--- src/rtl/or1200_keccak_cop.sv ---
// Responder for the l.cust5 Keccak custom instruction: it collects operand words into an input block,
// launches the external permutation core, and returns the captured result words on store ops.
module or1200_keccak_cop #(
  parameter int DW        = 32,
  parameter int IN_WORDS  = 16,
  parameter int OUT_WORDS = 16
) (
  input  logic                    clk,
  input  logic                    rst,
  input  logic                    cop_valid,
  input  logic [4:0]              cop_op,
  input  logic [5:0]              cop_idx,
  input  logic [DW-1:0]           cop_opa,
  output logic                    cop_stall,
  output logic [DW-1:0]           cop_result,
  output logic                    cop_result_valid,
  output logic                    cop_err,
  output logic [IN_WORDS*DW-1:0]  core_din,
  output logic                    core_start,
  input  logic                    core_done,
  input  logic [OUT_WORDS*DW-1:0] core_dout
);

  localparam logic [4:0] OP_START  = 5'b00100;
  localparam logic [4:0] OP_MIDDLE = 5'b00010;
  localparam logic [4:0] OP_END    = 5'b00001;
  localparam logic [4:0] OP_STORE  = 5'b01000;

  localparam int AW = $clog2(IN_WORDS);
  localparam int CW = $clog2(IN_WORDS + 1);
  localparam int RW = $clog2(OUT_WORDS);

  typedef enum logic [1:0] {S_IDLE, S_ABSORB, S_RUN, S_DONE} state_t;

  state_t        state_q, state_d;
  logic [DW-1:0] in_buf   [IN_WORDS];
  logic [DW-1:0] result_q [OUT_WORDS];
  logic [CW-1:0] count_q;

  logic accept, buf_full, idx_ok;
  logic do_start, do_write, do_launch, do_store, err_set;
  logic [RW-1:0] ridx;

  // A command in RUN is held off until the cycle after core_done.
  assign cop_stall = (state_q == S_RUN) && cop_valid;
  assign accept    = cop_valid && !cop_stall;
  assign buf_full  = (count_q == CW'(IN_WORDS));
  assign idx_ok    = int'(cop_idx) < OUT_WORDS;
  assign ridx      = cop_idx[RW-1:0];

  for (genvar g = 0; g < IN_WORDS; g++) begin : g_din
    assign core_din[g*DW +: DW] = in_buf[g];
  end

  always_comb begin
    // NOTE: every signal written here gets a default first, so no path leaves one unassigned and no latch is inferred.
    state_d   = state_q;
    do_start  = 1'b0;
    do_write  = 1'b0;
    do_launch = 1'b0;
    do_store  = 1'b0;
    err_set   = 1'b0;
    if (state_q == S_RUN) begin
      if (core_done) state_d = S_DONE;
    end else if (accept) begin
      case (cop_op)
        OP_START: begin
          do_start = 1'b1;
          state_d  = S_ABSORB;
        end
        OP_MIDDLE: begin
          if (state_q != S_ABSORB) err_set = 1'b1;
          else if (buf_full)       err_set = 1'b1;
          else                     do_write = 1'b1;
        end
        OP_END: begin
          if (state_q != S_ABSORB) begin
            err_set = 1'b1;
          end else begin
            // An overflowing end word is dropped, but the block is still launched.
            if (buf_full) err_set  = 1'b1;
            else          do_write = 1'b1;
            do_launch = 1'b1;
            state_d   = S_RUN;
          end
        end
        OP_STORE: begin
          do_store = 1'b1;
          if (!idx_ok) err_set = 1'b1;
        end
        default: err_set = 1'b1;
      endcase
    end
  end

  always_ff @(posedge clk) begin
    if (rst) begin
      state_q          <= S_IDLE;
      count_q          <= '0;
      cop_result       <= '0;
      cop_result_valid <= 1'b0;
      cop_err          <= 1'b0;
      core_start       <= 1'b0;
      // NOTE: both word arrays are cleared on reset because unwritten words must read as zero;
      // other arrays would normally be left unreset.
      for (int i = 0; i < IN_WORDS; i++)  in_buf[i]   <= '0;
      for (int i = 0; i < OUT_WORDS; i++) result_q[i] <= '0;
    end else begin
      // NOTE: sequential state uses non-blocking assignments, so every register sees pre-edge values.
      state_q          <= state_d;
      core_start       <= do_launch;
      cop_result_valid <= do_store;
      if (err_set) cop_err <= 1'b1;
      if (do_store) cop_result <= idx_ok ? result_q[ridx] : '0;

      if (do_start) begin
        for (int i = 1; i < IN_WORDS; i++) in_buf[i] <= '0;
        in_buf[0] <= cop_opa;
        count_q   <= CW'(1);
      end else if (do_write) begin
        in_buf[count_q[AW-1:0]] <= cop_opa;
        count_q                 <= count_q + CW'(1);
      end

      if (state_q == S_RUN && core_done) begin
        for (int i = 0; i < OUT_WORDS; i++) result_q[i] <= core_dout[i*DW +: DW];
      end
    end
  end

endmodule

--- config.mk ---
export PLATFORM = ihp-sg13g2
export DESIGN_NAME = or1200_keccak_cop
export DESIGN_NICKNAME = d
export VERILOG_FILES = /design/src/rtl/or1200_keccak_cop.sv
export SDC_FILE = /design/constraint.sdc
export NUM_CORES = 1
export LEC_CHECK = 0
export ABC_CLOCK_PERIOD_IN_PS = 1900
export BUFFER_PORTS_ARGS = -buffer_cell sg13g2_buf_2
export CELL_PAD_IN_SITES_DETAIL_PLACEMENT = 1
export CELL_PAD_IN_SITES_GLOBAL_PLACEMENT = 1
export CORE_AREA = 20 20 454 457
export DETAILED_ROUTE_END_ITERATION = 12
export DIE_AREA = 0 0 474 477
export PLACE_DENSITY_LB_ADDON = 0.3
export SYNTH_ARGS = -nofsm -noshare
export SYNTH_HDL_FRONTEND = slang
export SYNTH_SLANG_ARGS = --single-unit
--- constraint.sdc ---
create_clock -name clk -period 1.9 [get_ports clk]
set_input_delay 0.095 -clock clk [delete_from_list [all_inputs] [get_ports clk]]
set_output_delay 0.095 -clock clk [all_outputs]
set_load 0.05 [all_outputs]
-- Yosys cells after proc, flatten, opt, wreduce, memory -nomap -nowiden
Memory sizes are Yosys's and may differ from the RTL's.
Index checks and enable logic that the tools add are counted.
W data, S select, Z words.
- bitwise gates (word level): 34
- reduce and logical (&&, ||, !) cells: 12
- add/sub/neg operators: 1
- mux-type cells: 73
- $lt $le $gt $ge: 1
- eq/ne operators: 9
- operators with widths (cell ; count):
    $mux W32 ; 34
    $mux W1 ; 32
    $or A1 B1 Y1 ; 32
    $reduce_or A32 Y1 ; 1
    $mux W2 ; 4
    $lt A6 B5 Y1 const B ; 1
    $add A5 B1 Y5 const B ; 1
    $eq A5 B1 Y1 const B ; 1
    $eq A5 B2 Y1 const B ; 1
    $eq A5 B3 Y1 const B ; 1
    $eq A5 B4 Y1 const B ; 1
    $eq A5 B5 Y1 const B ; 1
    $mux W4 ; 1
    $pmux W2 S2 ; 1
    $reduce_and A4 Y1 ; 1
    $reduce_bool A2 Y1 ; 2
    $reduce_or A2 Y1 ; 2
    $reduce_or A4 Y1 ; 1
    $logic_and A1 B1 Y1 ; 3
    $ne A3 B3 Y1 const B ; 1
    $pmux W1 S3 ; 1
    $reduce_bool A3 Y1 ; 1
    $eq A2 B2 Y1 const B ; 1
    $ne A2 B1 Y1 const B ; 1
    3 further kinds ; 4
- register bits: 42
- bits of input ports: 559
- memories: 2
- memory bits (writable): 1024
- output and inout port bits: 548
- memory list (memory ; words ; bits a word ; read ports ; clocked after Yosys merged registers in ; wr ports ; line ; source):
    in_buf ; 16 ; 32 ; 16 ; 0 ; 16 ; 36 ; logic [DW-1:0] in_buf [IN_WORDS];
    result_q ; 16 ; 32 ; 1 ; 0 ; 16 ; 37 ; logic [DW-1:0] result_q [OUT_WORDS];

-- Logic depth before layout (Yosys ltp)
Gate-level depths: netlist (run 1).
- depth in word-level cells: 12
- mapped depth: 12
- mapped depth without buffers: 5

-- Least setup slack after synthesis (run 1)
OpenSTA, ideal clock, no wires.
- path kind: register to register
- start point: reg state_q[1]
- end point: mem in_buf[10][10]
- setup time: 0.118 ns
- path slack: 0.589 ns
- arrival time: 1.193 ns
- period minus slack after synthesis: 1.311 ns
- stages on the path, launching flop included: 13
- cell sequence: dfrbpq_1 -> buf_8 -> nor2b_1 -> buf_8 -> nor2_1 -> buf_4 -> a21o_1 -> buf_4 -> buf_8 -> nor2_1 -> buf_8 -> buf_8 -> a21o_1
- RTL lines (element ; line ; source):
    start: declaration ; 35 ; state_t state_q, state_d;
    start signal: assignment ; 110 ; state_q <= state_d;
    end: declaration ; 36 ;

==> impl_results.md, run 1 <==
- Top-count cell post-synth: dfrbpq_1
- Worst R2R End: in_buf[6][29]$_SDFFCE_PN0P_
- Slack of the critical path: 0.0792 ns
- Crit path buffers/inverters: 3
- Sequential area share after synthesis: 62.0%
- ANT nets after route: 0
- H-tree depth: 5
- CP Launch Type: register
- Most used cell along the critical path: buf_1
- Pwr dens: 464 nW/um^2
- CTS sink cnt: 1066
- Post-synth top cells: 1066 x dfrbpq_1, 648 x inv_1, 587 x a22oi_1
- Highest-delay cell along the critical path: nor4_2
- Slew @ Worst Pin: 0.495 ns
- Routed Wire Length: 332 mm
- Worst R2R Setup Slack: 0.08 ns
- Outcome: finished, violations left
- Via count: 45669
- Cell count after synthesis: 4080
- Pleak: 4.32 uW
- Initial Utilization: 45.1%
- Max-slew violations: 0
- Period utilization: 95.8%
- Hold/Removal Path Class: in2reg
- Nets@finish: 7695
- Largest net degree at the start of global routing: 17
- Die H: 477 um
- Failing checks: fanout limit
- RSZ-0062 raised after global routing: false
- I/O Pins: 1107
- First-pass GRT wire length: 448 mm
- Clock Tree Buf Depth: 4
- First drt pass iteration count: 5
- Worst Path Required: 2.20 ns
- Worst-path clk slew: 0.03 ns
- WP depth: 8
- Critical Path End Type: register
- Vias in the first global route: 44982
- FP Rows: 114
- Setup violations, final: 0
- Initial antenna violation count: 7
- Critical Path, Cell by Cell: nor2b_1 -> buf_1 -> nor4_2 -> and2_1 -> nor2_1 -> buf_1 -> buf_1 -> a21o_1
- Hold Fails Final Rpt: 0
- CTS Buf Count: 183
- Area grow syn2layout: 42.0%
- Post-placement worst setup slack: 0.157 ns
- Worst-Skew Late Latency: 0.44 ns
- Die area: 226000 um^2
- Synth Cell Area: 84300 um^2
- Fin crit period: 1.82 ns
- Max_cap viols: 0
- CTS root buf: buf_16
- GRT overflow: 0
- Synth area leader: dfrbpq_1
- DR WL/cell: 46.5 um
- TritonCTS clock tree: done
- Share of cells above drive strength 1: 19.9%
- Crit path max fanout: 8
- Fmax achieved: 0.549 GHz
- # DRC: 0
- Avg Cell Area, Syn: 20.7 um^2
- RR Startpoint: state_q[0]$_SDFFE_PP0P_
- Primary FF master, synth: dfrbpq_1
- DP HPWL: 217 mm
- Setup crit end: in_buf[6][29]$_SDFFCE_PN0P_
- Tapcell Cnt: 0
- Distinct cells, synth: 35
- Pins over their fanout limit: 1
- Setup_tns: 0 ns
- Core ar.: 187000 um^2
- Max stage delay on crit path: 0.29 ns
- Via/cell ratio: 6.39
- Area contributors post-synth: dfrbpq_1 62%, a22oi_1 7.6%, mux4_1 5.8%
- Input/output buffers: 1106
- VDD IR max: 0.0330 V
- Critical path arrival: 2.12 ns
- Kind of cell adding the most delay to the critical path: simple AND/OR/NAND/NOR gates
- Critical path class: reg2reg
- Crit. Startpoint: state_q[0]$_SDFFE_PP0P_
- GPL Wtd Cong: 0.628
- Yosys warns: 1
- Seq cells post-synth: 1066
- Max-slew headroom: 80.3%
- Post-synth top area share: 62.0%
- Worst reg2reg path depth: 8
- Tot GR Track Use: 18.3%
- Die Wd: 474 um
- Final Skew: 0.0242 ns
- Iteration-0 DRC Markers: 4526
[worst min path at each step]
| stage | cells after the start | end | slack (ns) | start |
|---|---|---|---|---|
| global placement | 3 | result_q[8][4]$_SDFFCE_PN0P_ | 0.27 | core_dout[260] |
| finish | 4 | cop_result_valid$_SDFF_PP0_ | 0.16 | cop_op[0] |
| floorplan | 2 | result_q[0][0]$_SDFFCE_PN0P_ | 0.21 | core_dout[0] |
| CTS | 4 | cop_result_valid$_SDFF_PP0_ | 0.06 | cop_op[0] |
| global route | 4 | cop_result_valid$_SDFF_PP0_ | 0.09 | cop_op[0] |
| detailed placement | 3 | result_q[9][19]$_SDFFCE_PN0P_ | 0.28 | core_dout[307] |
[routing by layer]
metal	routed length (um)	global-route usage, %	vias to the layer above
Metal5	2210	0.356	-
Metal4	34800	3.93	99
Metal3	127000	24.8	2825
Metal2	168000	46.4	22808
Metal1	-	-	19937
[state kept, by name, summed over array words and instances, names as in the netlist]
register          flops
result_q            512
in_buf              512
count_q               5
state_q               2
core_start            1
cop_result_valid      1
cop_err               1
cop_result           32
[logic make-up after synthesis]
kind of cell,count (synthesis),synth area share (%)
DFF,1066,62.0
buffers and inverters,1050,9.73
AOI/OAI and AO/OA,1113,14.3
other,1,0.00861
muxes,182,6.95
and+or+nand+nor,663,6.93
xor gates and xnor gates,5,0.0861
[worst register-to-register path, stage by stage, from the launching register on]
cell	delay, ns
dfrbpq_1	0.23
nor2b_1	0.10
buf_1	0.15
nor4_2	0.29
and2_1	0.27
nor2_1	0.14
buf_1	0.18
buf_1	0.19
a21o_1	0.15
[area by class of cell]
| cell class | instances | area [um^2] |
|---|---|---|
| diodes | 2 | 10.9 |
| clock buffers | 190 | 8620 |
| fillers | 11403 | 67100 |
| inverters | 649 | 3530 |
| multi-input cells | 1963 | 23900 |
| flip-flops and latches | 1066 | 52200 |
| tie cells | 1066 | 7740 |
| repair buffers | 2207 | 23700 |
[cell usage in the layout (no fill, tap or decap), drive strengths merged]
cell            n
a21o          259
a21oi          41
a221oi          2
a22oi         587
and2          270
and3            3
and4            1
antennanp       2
buf          1844
dfrbpq       1066
dlygate4sd3   553
inv           649
mux2           54
mux4          128
nand2         161
nand2b         43
nand3         135
nand4           1
nor2           25
nor2b           3
nor3            8
nor4            9
o21ai         224
or2             2
or3             1
or4             1
tiehi        1066
xnor2           1
xor2            4
[through the flow]
step / power [uW] / hold slack (ns) / instances / util (%) / cell area [um^2]
6_report: 55600 / 0.162 / 7143 / 64.1 / 120000
5_1_grt: 56400 / 0.0855 / 7142 / 64.1 / 120000
4_1_cts: 54800 / 0.0569 / 7141 / 64.1 / 120000
3_3_place_gp: 32500 / 0.271 / 6398 / 54.6 / 102000
3_5_place_dp: 32500 / 0.276 / 6398 / 54.6 / 102000
2_1_floorplan: 31700 / 0.206 / 5145 / - / 92000
[what timing repair did]
action                                 CTS  global route
hold buffers                           553             0
setup endpoints to repair                0            18
gates resized for setup                  0             2
endpoints found under the hold margin  748             0
setup buffers                            0             0
[report_power, final]
part / internal, uW / switching, uW / total, uW
registers: 30400 / 4.22 / 30400
logic: 1360 / 1480 / 2840
clock network: 14600 / 7770 / 22300
total: 46300 / 9260 / 55600
(Power assumes the default switching activity.)
==> run 2: changes to the inputs <==
RECOVER_POWER = 50   (was unset)
==> impl_results.md, run 2 (synthesized netlist as in run 1, its figures left out) <==
- Clock power share: 40.2%
- Kind of cell adding the most delay to the critical path: simple AND/OR/NAND/NOR gates
- Core ar.: 187000 um^2
- Max_cap viols: 0
- RSZ-0062 raised after global routing: false
- Hold Path Origin: cop_idx[2]
- Failing checks: fanout limit
- Hold path endpoint: cop_result[25]$_SDFFE_PP0P_
- Via/cell ratio: 6.40
- Initial antenna violation count: 7
- Pins over their fanout limit: 1
- Worst-Skew Late Latency: 0.44 ns
- Biggest regs: in_buf x512, result_q x512, cop_result x32
- Metal2 WL: 167 mm
- Period utilization: 98.2%
- Via count: 45687
- Input/output buffers: 1106
- Crit path max fanout: 8
- CP Launch Type: register
- Tot GR Track Use: 18.3%
- GPL Wtd Cong: 0.628
- Metal3 wire length: 127 mm
- Largest net degree at the start of global routing: 17
- Max-slew headroom: 80.4%
- Area grow syn2layout: 40.7%
- Critical path arrival: 2.16 ns
- Outcome: finished, violations left
- Vias in the first global route: 44982
- Fmax achieved: 0.536 GHz
- Routed Wire Length: 331 mm
- Hold path cells: 4
- Cell area after layout: 119000 um^2
- Nets@finish: 7695
- Worst reg2reg path depth: 8
- # DRC: 0
- Die area: 226000 um^2
- DP HPWL: 217 mm
- Die Wd: 474 um
- FILL cells: 11627
- Sw Share: 16.7%
- Slew @ Worst Pin: 0.493 ns
- Finished Layout Cells: 7143
- Most used cell along the critical path: buf_1
- ANT nets after route: 0
- Critical path class: reg2reg
- RR Startpoint: state_q[1]$_SDFFE_PP0P_
- Max-slew violations: 0
- DR WL/cell: 46.4 um
- Setup violations, final: 0
- Critical Path, Cell by Cell: nor2b_1 -> buf_1 -> nor4_2 -> and2_1 -> nor2_1 -> buf_2 -> buf_1 -> a21o_1
- Highest-delay cell along the critical path: nor2_1
- Worst Path Required: 2.20 ns
- Hold Fails Final Rpt: 0
- H-tree depth: 5
- FP Rows: 114
- VDD IR max: 0.0332 V
- Hold/Removal Path Class: in2reg
- Fin crit period: 1.87 ns
- Internal power: 46300 uW
- Max stage delay on crit path: 0.28 ns
- Most frequent cells in the layout: 1066 x dfrbpq_1, 1066 x tiehi, 1007 x buf_1, 648 x inv_1, 601 x buf_2
- CTS root buf: buf_16
- Final Skew: 0.0247 ns
- Tapcell Cnt: 0
- Clock Tree Buf Depth: 4
- GRT overflow: 0
- Area post-placement: 102000 um^2
- CTS sink cnt: 1066
- Initial Utilization: 45.1%
- Iteration-0 DRC Markers: 4788
- Setup_tns: 0 ns
- WL Metal4: 35.3 mm
- Share of cells above drive strength 1: 11.9%
- Worst-path clk slew: 0.03 ns
- Die H: 477 um
- Crit path buffers/inverters: 3
- Combinational share of power: 5.1%
- Reg power frac: 54.7%
- Critical Path End Type: register
- Worst R2R End: in_buf[4][27]$_SDFFCE_PN0P_
- Net switching power: 9260 uW
- Pwr dens: 469 nW/um^2
- Placed cells: 6398
- I/O Pins: 1107
- Pleak: 4.32 uW
- TritonCTS clock tree: done
- CTS Buf Count: 183
- First drt pass iteration count: 5
- First-pass GRT wire length: 448 mm
- Worst R2R Setup Slack: 0.03 ns
## run 2: cell count changes in the layout (fill, tap and decap cells not counted)
cell	before	now
buf_1	441	1007
buf_2	1161	601
buf_4	33	28
buf_8	19	18
nor4_1	1	2
nor4_2	8	7
## run 2: layout make-up
| class | instances | area, um^2 | share of cell area, % |
|---|---|---|---|
| flip-flops and latches | 1066 | 52200 | 44.0 |
| tie cells | 1066 | 7740 | 6.52 |
| clock buffers | 190 | 8620 | 7.27 |
| diodes | 2 | 10.9 | 0.00918 |
| inverters | 649 | 3530 | 2.98 |
| repair buffers | 2207 | 22600 | 19.1 |
| multi-input cells | 1963 | 23900 | 20.1 |
## run 2: worst max-delay path by stage
stage	startpoint	to	cells after the start
after CTS	state_q[1]$_SDFFE_PP0P_	in_buf[4][9]$_SDFFCE_PN0P_	8
after global routing	state_q[1]$_SDFFE_PP0P_	in_buf[4][27]$_SDFFCE_PN0P_	8
after detailed placement	state_q[1]$_SDFFE_PP0P_	in_buf[4][9]$_SDFFCE_PN0P_	8
final	state_q[1]$_SDFFE_PP0P_	in_buf[4][27]$_SDFFCE_PN0P_	8
after floorplan	state_q[1]$_SDFFE_PP0P_	in_buf[10][10]$_SDFFCE_PN0P_	12
after global placement	state_q[1]$_SDFFE_PP0P_	in_buf[6][8]$_SDFFCE_PN0P_	8
## run 2: metal layers
layer	GRT usage, %	share of wire [%]	vias to the layer above
Metal1	-	-	19945
Metal2	46.4	50	22765
Metal3	24.8	38	2871
Metal4	3.93	11	106
Metal5	0.356	0.71	-
## run 2: power by group through the flow
stage | registers (uW) | logic [uW] | clock network, uW
after floorplan | 30700 | 1050 | 0
after global placement | 30700 | 1840 | 0
after detailed placement | 30700 | 1850 | 0
after CTS | 30400 | 2590 | 21800
after global routing | 30400 | 2950 | 23100
final | 30400 | 2830 | 22300
## run 2: through the flow
| step | worst slack [ns] | hold slack (ns) | power [uW] | util, % |
|---|---|---|---|---|
| floorplan | 0.589 | 0.206 | 31700 | - |
| global placement | 0.186 | 0.271 | 32500 | 54.6 |
| detailed placement | 0.157 | 0.276 | 32500 | 54.6 |
| CTS | 0.119 | 0.0569 | 54800 | 64.1 |
| global route | 0.00164 | 0.0865 | 56400 | 63.5 |
| finish | 0.0347 | 0.156 | 55600 | 63.5 |
## run 2: tightest hold or removal path, delay by kind of cell
family	cells	cell delay (ns)
mux	1	0.20
simple gates	2	0.11
buf+inv	1	0.13
## run 2: repair_timing
action	in CTS	in global routing
hold buffers	553	0
gates resized for setup	0	2
setup endpoints to repair	0	18
hold endpoints to repair	748	0
setup buffers	0	0
==> run 3: changes to the inputs <==
--- a/config.mk
+++ b/config.mk
@@ -16,2 +16,3 @@
 export RECOVER_POWER = 50
+export SLEW_MARGIN = 20
 export SYNTH_ARGS = -nofsm -noshare
==> constraint.sdc (replaced) <==
create_clock -name clk -period 1.9 [get_ports clk]
set_input_delay 0.19 -clock clk [delete_from_list [all_inputs] [get_ports clk]]
set_output_delay 0.19 -clock clk [all_outputs]
set_load 0.05 [all_outputs]
==> impl_results.md, run 3 (synthesized netlist as in run 1, its figures left out) <==
- Outcome: finished, violations left
- Failing checks: fanout limit, setup timing
- Critical Path End Type: register
- Die area: 226000 um^2
- Worst R2R Setup Slack: 0.06 ns
- ANT nets after route: 0
- Fmax achieved: 0.510 GHz
- I/O Pins: 1107
- Die H: 477 um
- Period utilization: 103%
- Largest net degree at the start of global routing: 17
- Post-CTS setup buffers: 0
- DP HPWL: 215 mm
- # DRC: 0
- Hold/Removal Path Class: in2reg
- Setup_tns: -0.325 ns
- CTS root buf: buf_16
- Worst-path clk slew: 0.03 ns
- Max_cap viols: 0
- First drt pass iteration count: 5
- GPL Wtd Cong: 0.627
- Hold Fails Final Rpt: 0
- Crit path max fanout: 8
- Iteration-0 DRC Markers: 5234
- Post-placement worst setup slack: 0.0731 ns
- Via/cell ratio: 6.55
- Slack of the critical path: -0.0597 ns
- Nets@finish: 7694
- Area post-placement: 102000 um^2
- Initial Utilization: 45.1%
- Area grow syn2layout: 40.8%
- Final Skew: 0.0175 ns
- Input/output buffers: 1106
- Biggest regs: in_buf x512, result_q x512, cop_result x32
- DR WL/cell: 48.5 um
- Worst reg2reg path depth: 9
- Pleak: 4.32 uW
- VDD IR max: 0.0126 V
- Worst-Skew Late Latency: 0.43 ns
- First-pass GRT wire length: 445 mm
- Max-slew violations: 0
- Initial antenna violation count: 6
- RR Startpoint: state_q[1]$_SDFFE_PP0P_
- Pwr dens: 470 nW/um^2
- CTS Buf Count: 183
- Pins over their fanout limit: 1
- Setup violations, final: 26
- Worst Path Required: 2.16 ns
- Cell area after layout: 119000 um^2
- Fin crit period: 1.96 ns
- Critical path class: in2reg
- H-tree depth: 5
- Slew @ Worst Pin: 0.532 ns
- Crit. Startpoint: cop_valid
- Clock Tree Buf Depth: 4
- Tot GR Track Use: 18.2%
- TritonCTS clock tree: done
- WHS: 0.103 ns
- Setup crit end: in_buf[2][28]$_SDFFCE_PN0P_
- Routed Wire Length: 347 mm
- FP Rows: 114
- CP Launch Type: primary input
- Via count: 46826
- Vias in the first global route: 44907
- CTS sink cnt: 1066
- Worst R2R End: in_buf[2][28]$_SDFFCE_PN0P_
- Tapcell Cnt: 0
- Most frequent cells in the layout: 1066 x dfrbpq_1, 1066 x tiehi, 974 x buf_1, 649 x inv_1, 635 x buf_2
- Critical path arrival: 2.22 ns
- Util after Layout: 63.6%
- Share of cells above drive strength 1: 12.5%
- Core ar.: 187000 um^2
- Max-slew headroom: 78.8%
- GRT overflow: 0
- Die Wd: 474 um
run 3: cell types whose count changed in the layout (fill, tap and decap cells not counted), sizes merged:
cell / before / now
antennanp: 2 / 6
buf: 1844 / 1854
dlygate4sd3: 553 / 542
run 3: worst min-delay path by stage:
stage / startpoint / to / slack [ns] / cells past startpoint
final: cop_opa[13] / in_buf[15][13]$_SDFFCE_PN0P_ / 0.10 / 3
after global placement: cop_result[9]$_SDFFE_PP0P_ / cop_result[9]$_SDFFE_PP0P_ / 0.27 / 2
after detailed placement: in_buf[7][8]$_SDFFCE_PN0P_ / in_buf[7][8]$_SDFFCE_PN0P_ / 0.28 / 2
after global routing: cop_opa[28] / in_buf[14][28]$_SDFFCE_PN0P_ / 0.007 / 3
after CTS: cop_opa[13] / in_buf[15][13]$_SDFFCE_PN0P_ / 0.0002 / 3
after floorplan: result_q[1][0]$_SDFFCE_PN0P_ / result_q[1][0]$_SDFFCE_PN0P_ / 0.29 / 2
run 3: what timing repair did:
item | 4_1_cts | 5_1_grt
gates resized for setup | 0 | 1
endpoints found under the hold margin | 573 | 0
hold buffers | 542 | 0
endpoints found under the setup margin | 0 | 13
run 3: metal layers:
| metal | vias up | part of all wire, % | wire (um) | global-route usage [%] |
|---|---|---|---|---|
| Metal1 | 19958 | - | - | - |
| Metal2 | 23218 | 49 | 169000 | 45.8 |
| Metal3 | 3500 | 37 | 129000 | 24.9 |
| Metal4 | 150 | 13 | 46100 | 4.13 |
| Metal5 | - | 0.70 | 2440 | 0.182 |
run 3: area by class of cell:
class                   count  area [um^2]
fillers                 11624        68100
flip-flops and latches   1066        52200
multi-input cells        1963        23900
repair buffers           2206        22700
clock buffers             190         8620
tie cells                1066         7740
inverters                 649         3530
diodes                      6         32.7
run 3: critical path: stages:
cell and delay, ns:
dlygate4sd3_1 0.39, buf_2 0.11, inv_1 0.23, nor2_1 0.11
buf_1 0.16, a21oi_1 0.13, buf_1 0.24, nand2b_1 0.19
buf_4 0.15, buf_2 0.14, o21ai_1 0.16
run 3: power breakdown:
group / switching (uW) / internal (uW) / total, uW
Sequential: 3.40 / 30400 / 30400
Clock: 7900 / 14600 / 22500
Combinational: 1530 / 1350 / 2880
Total: 9430 / 46300 / 55800
run 3: per-stage QoR:
stage,std cells,power [uW]
after detailed placement,6408,32500
after floorplan,5145,31700
after global placement,6407,32500
after global routing,7144,56500
after CTS,7140,54800
final,7146,55800
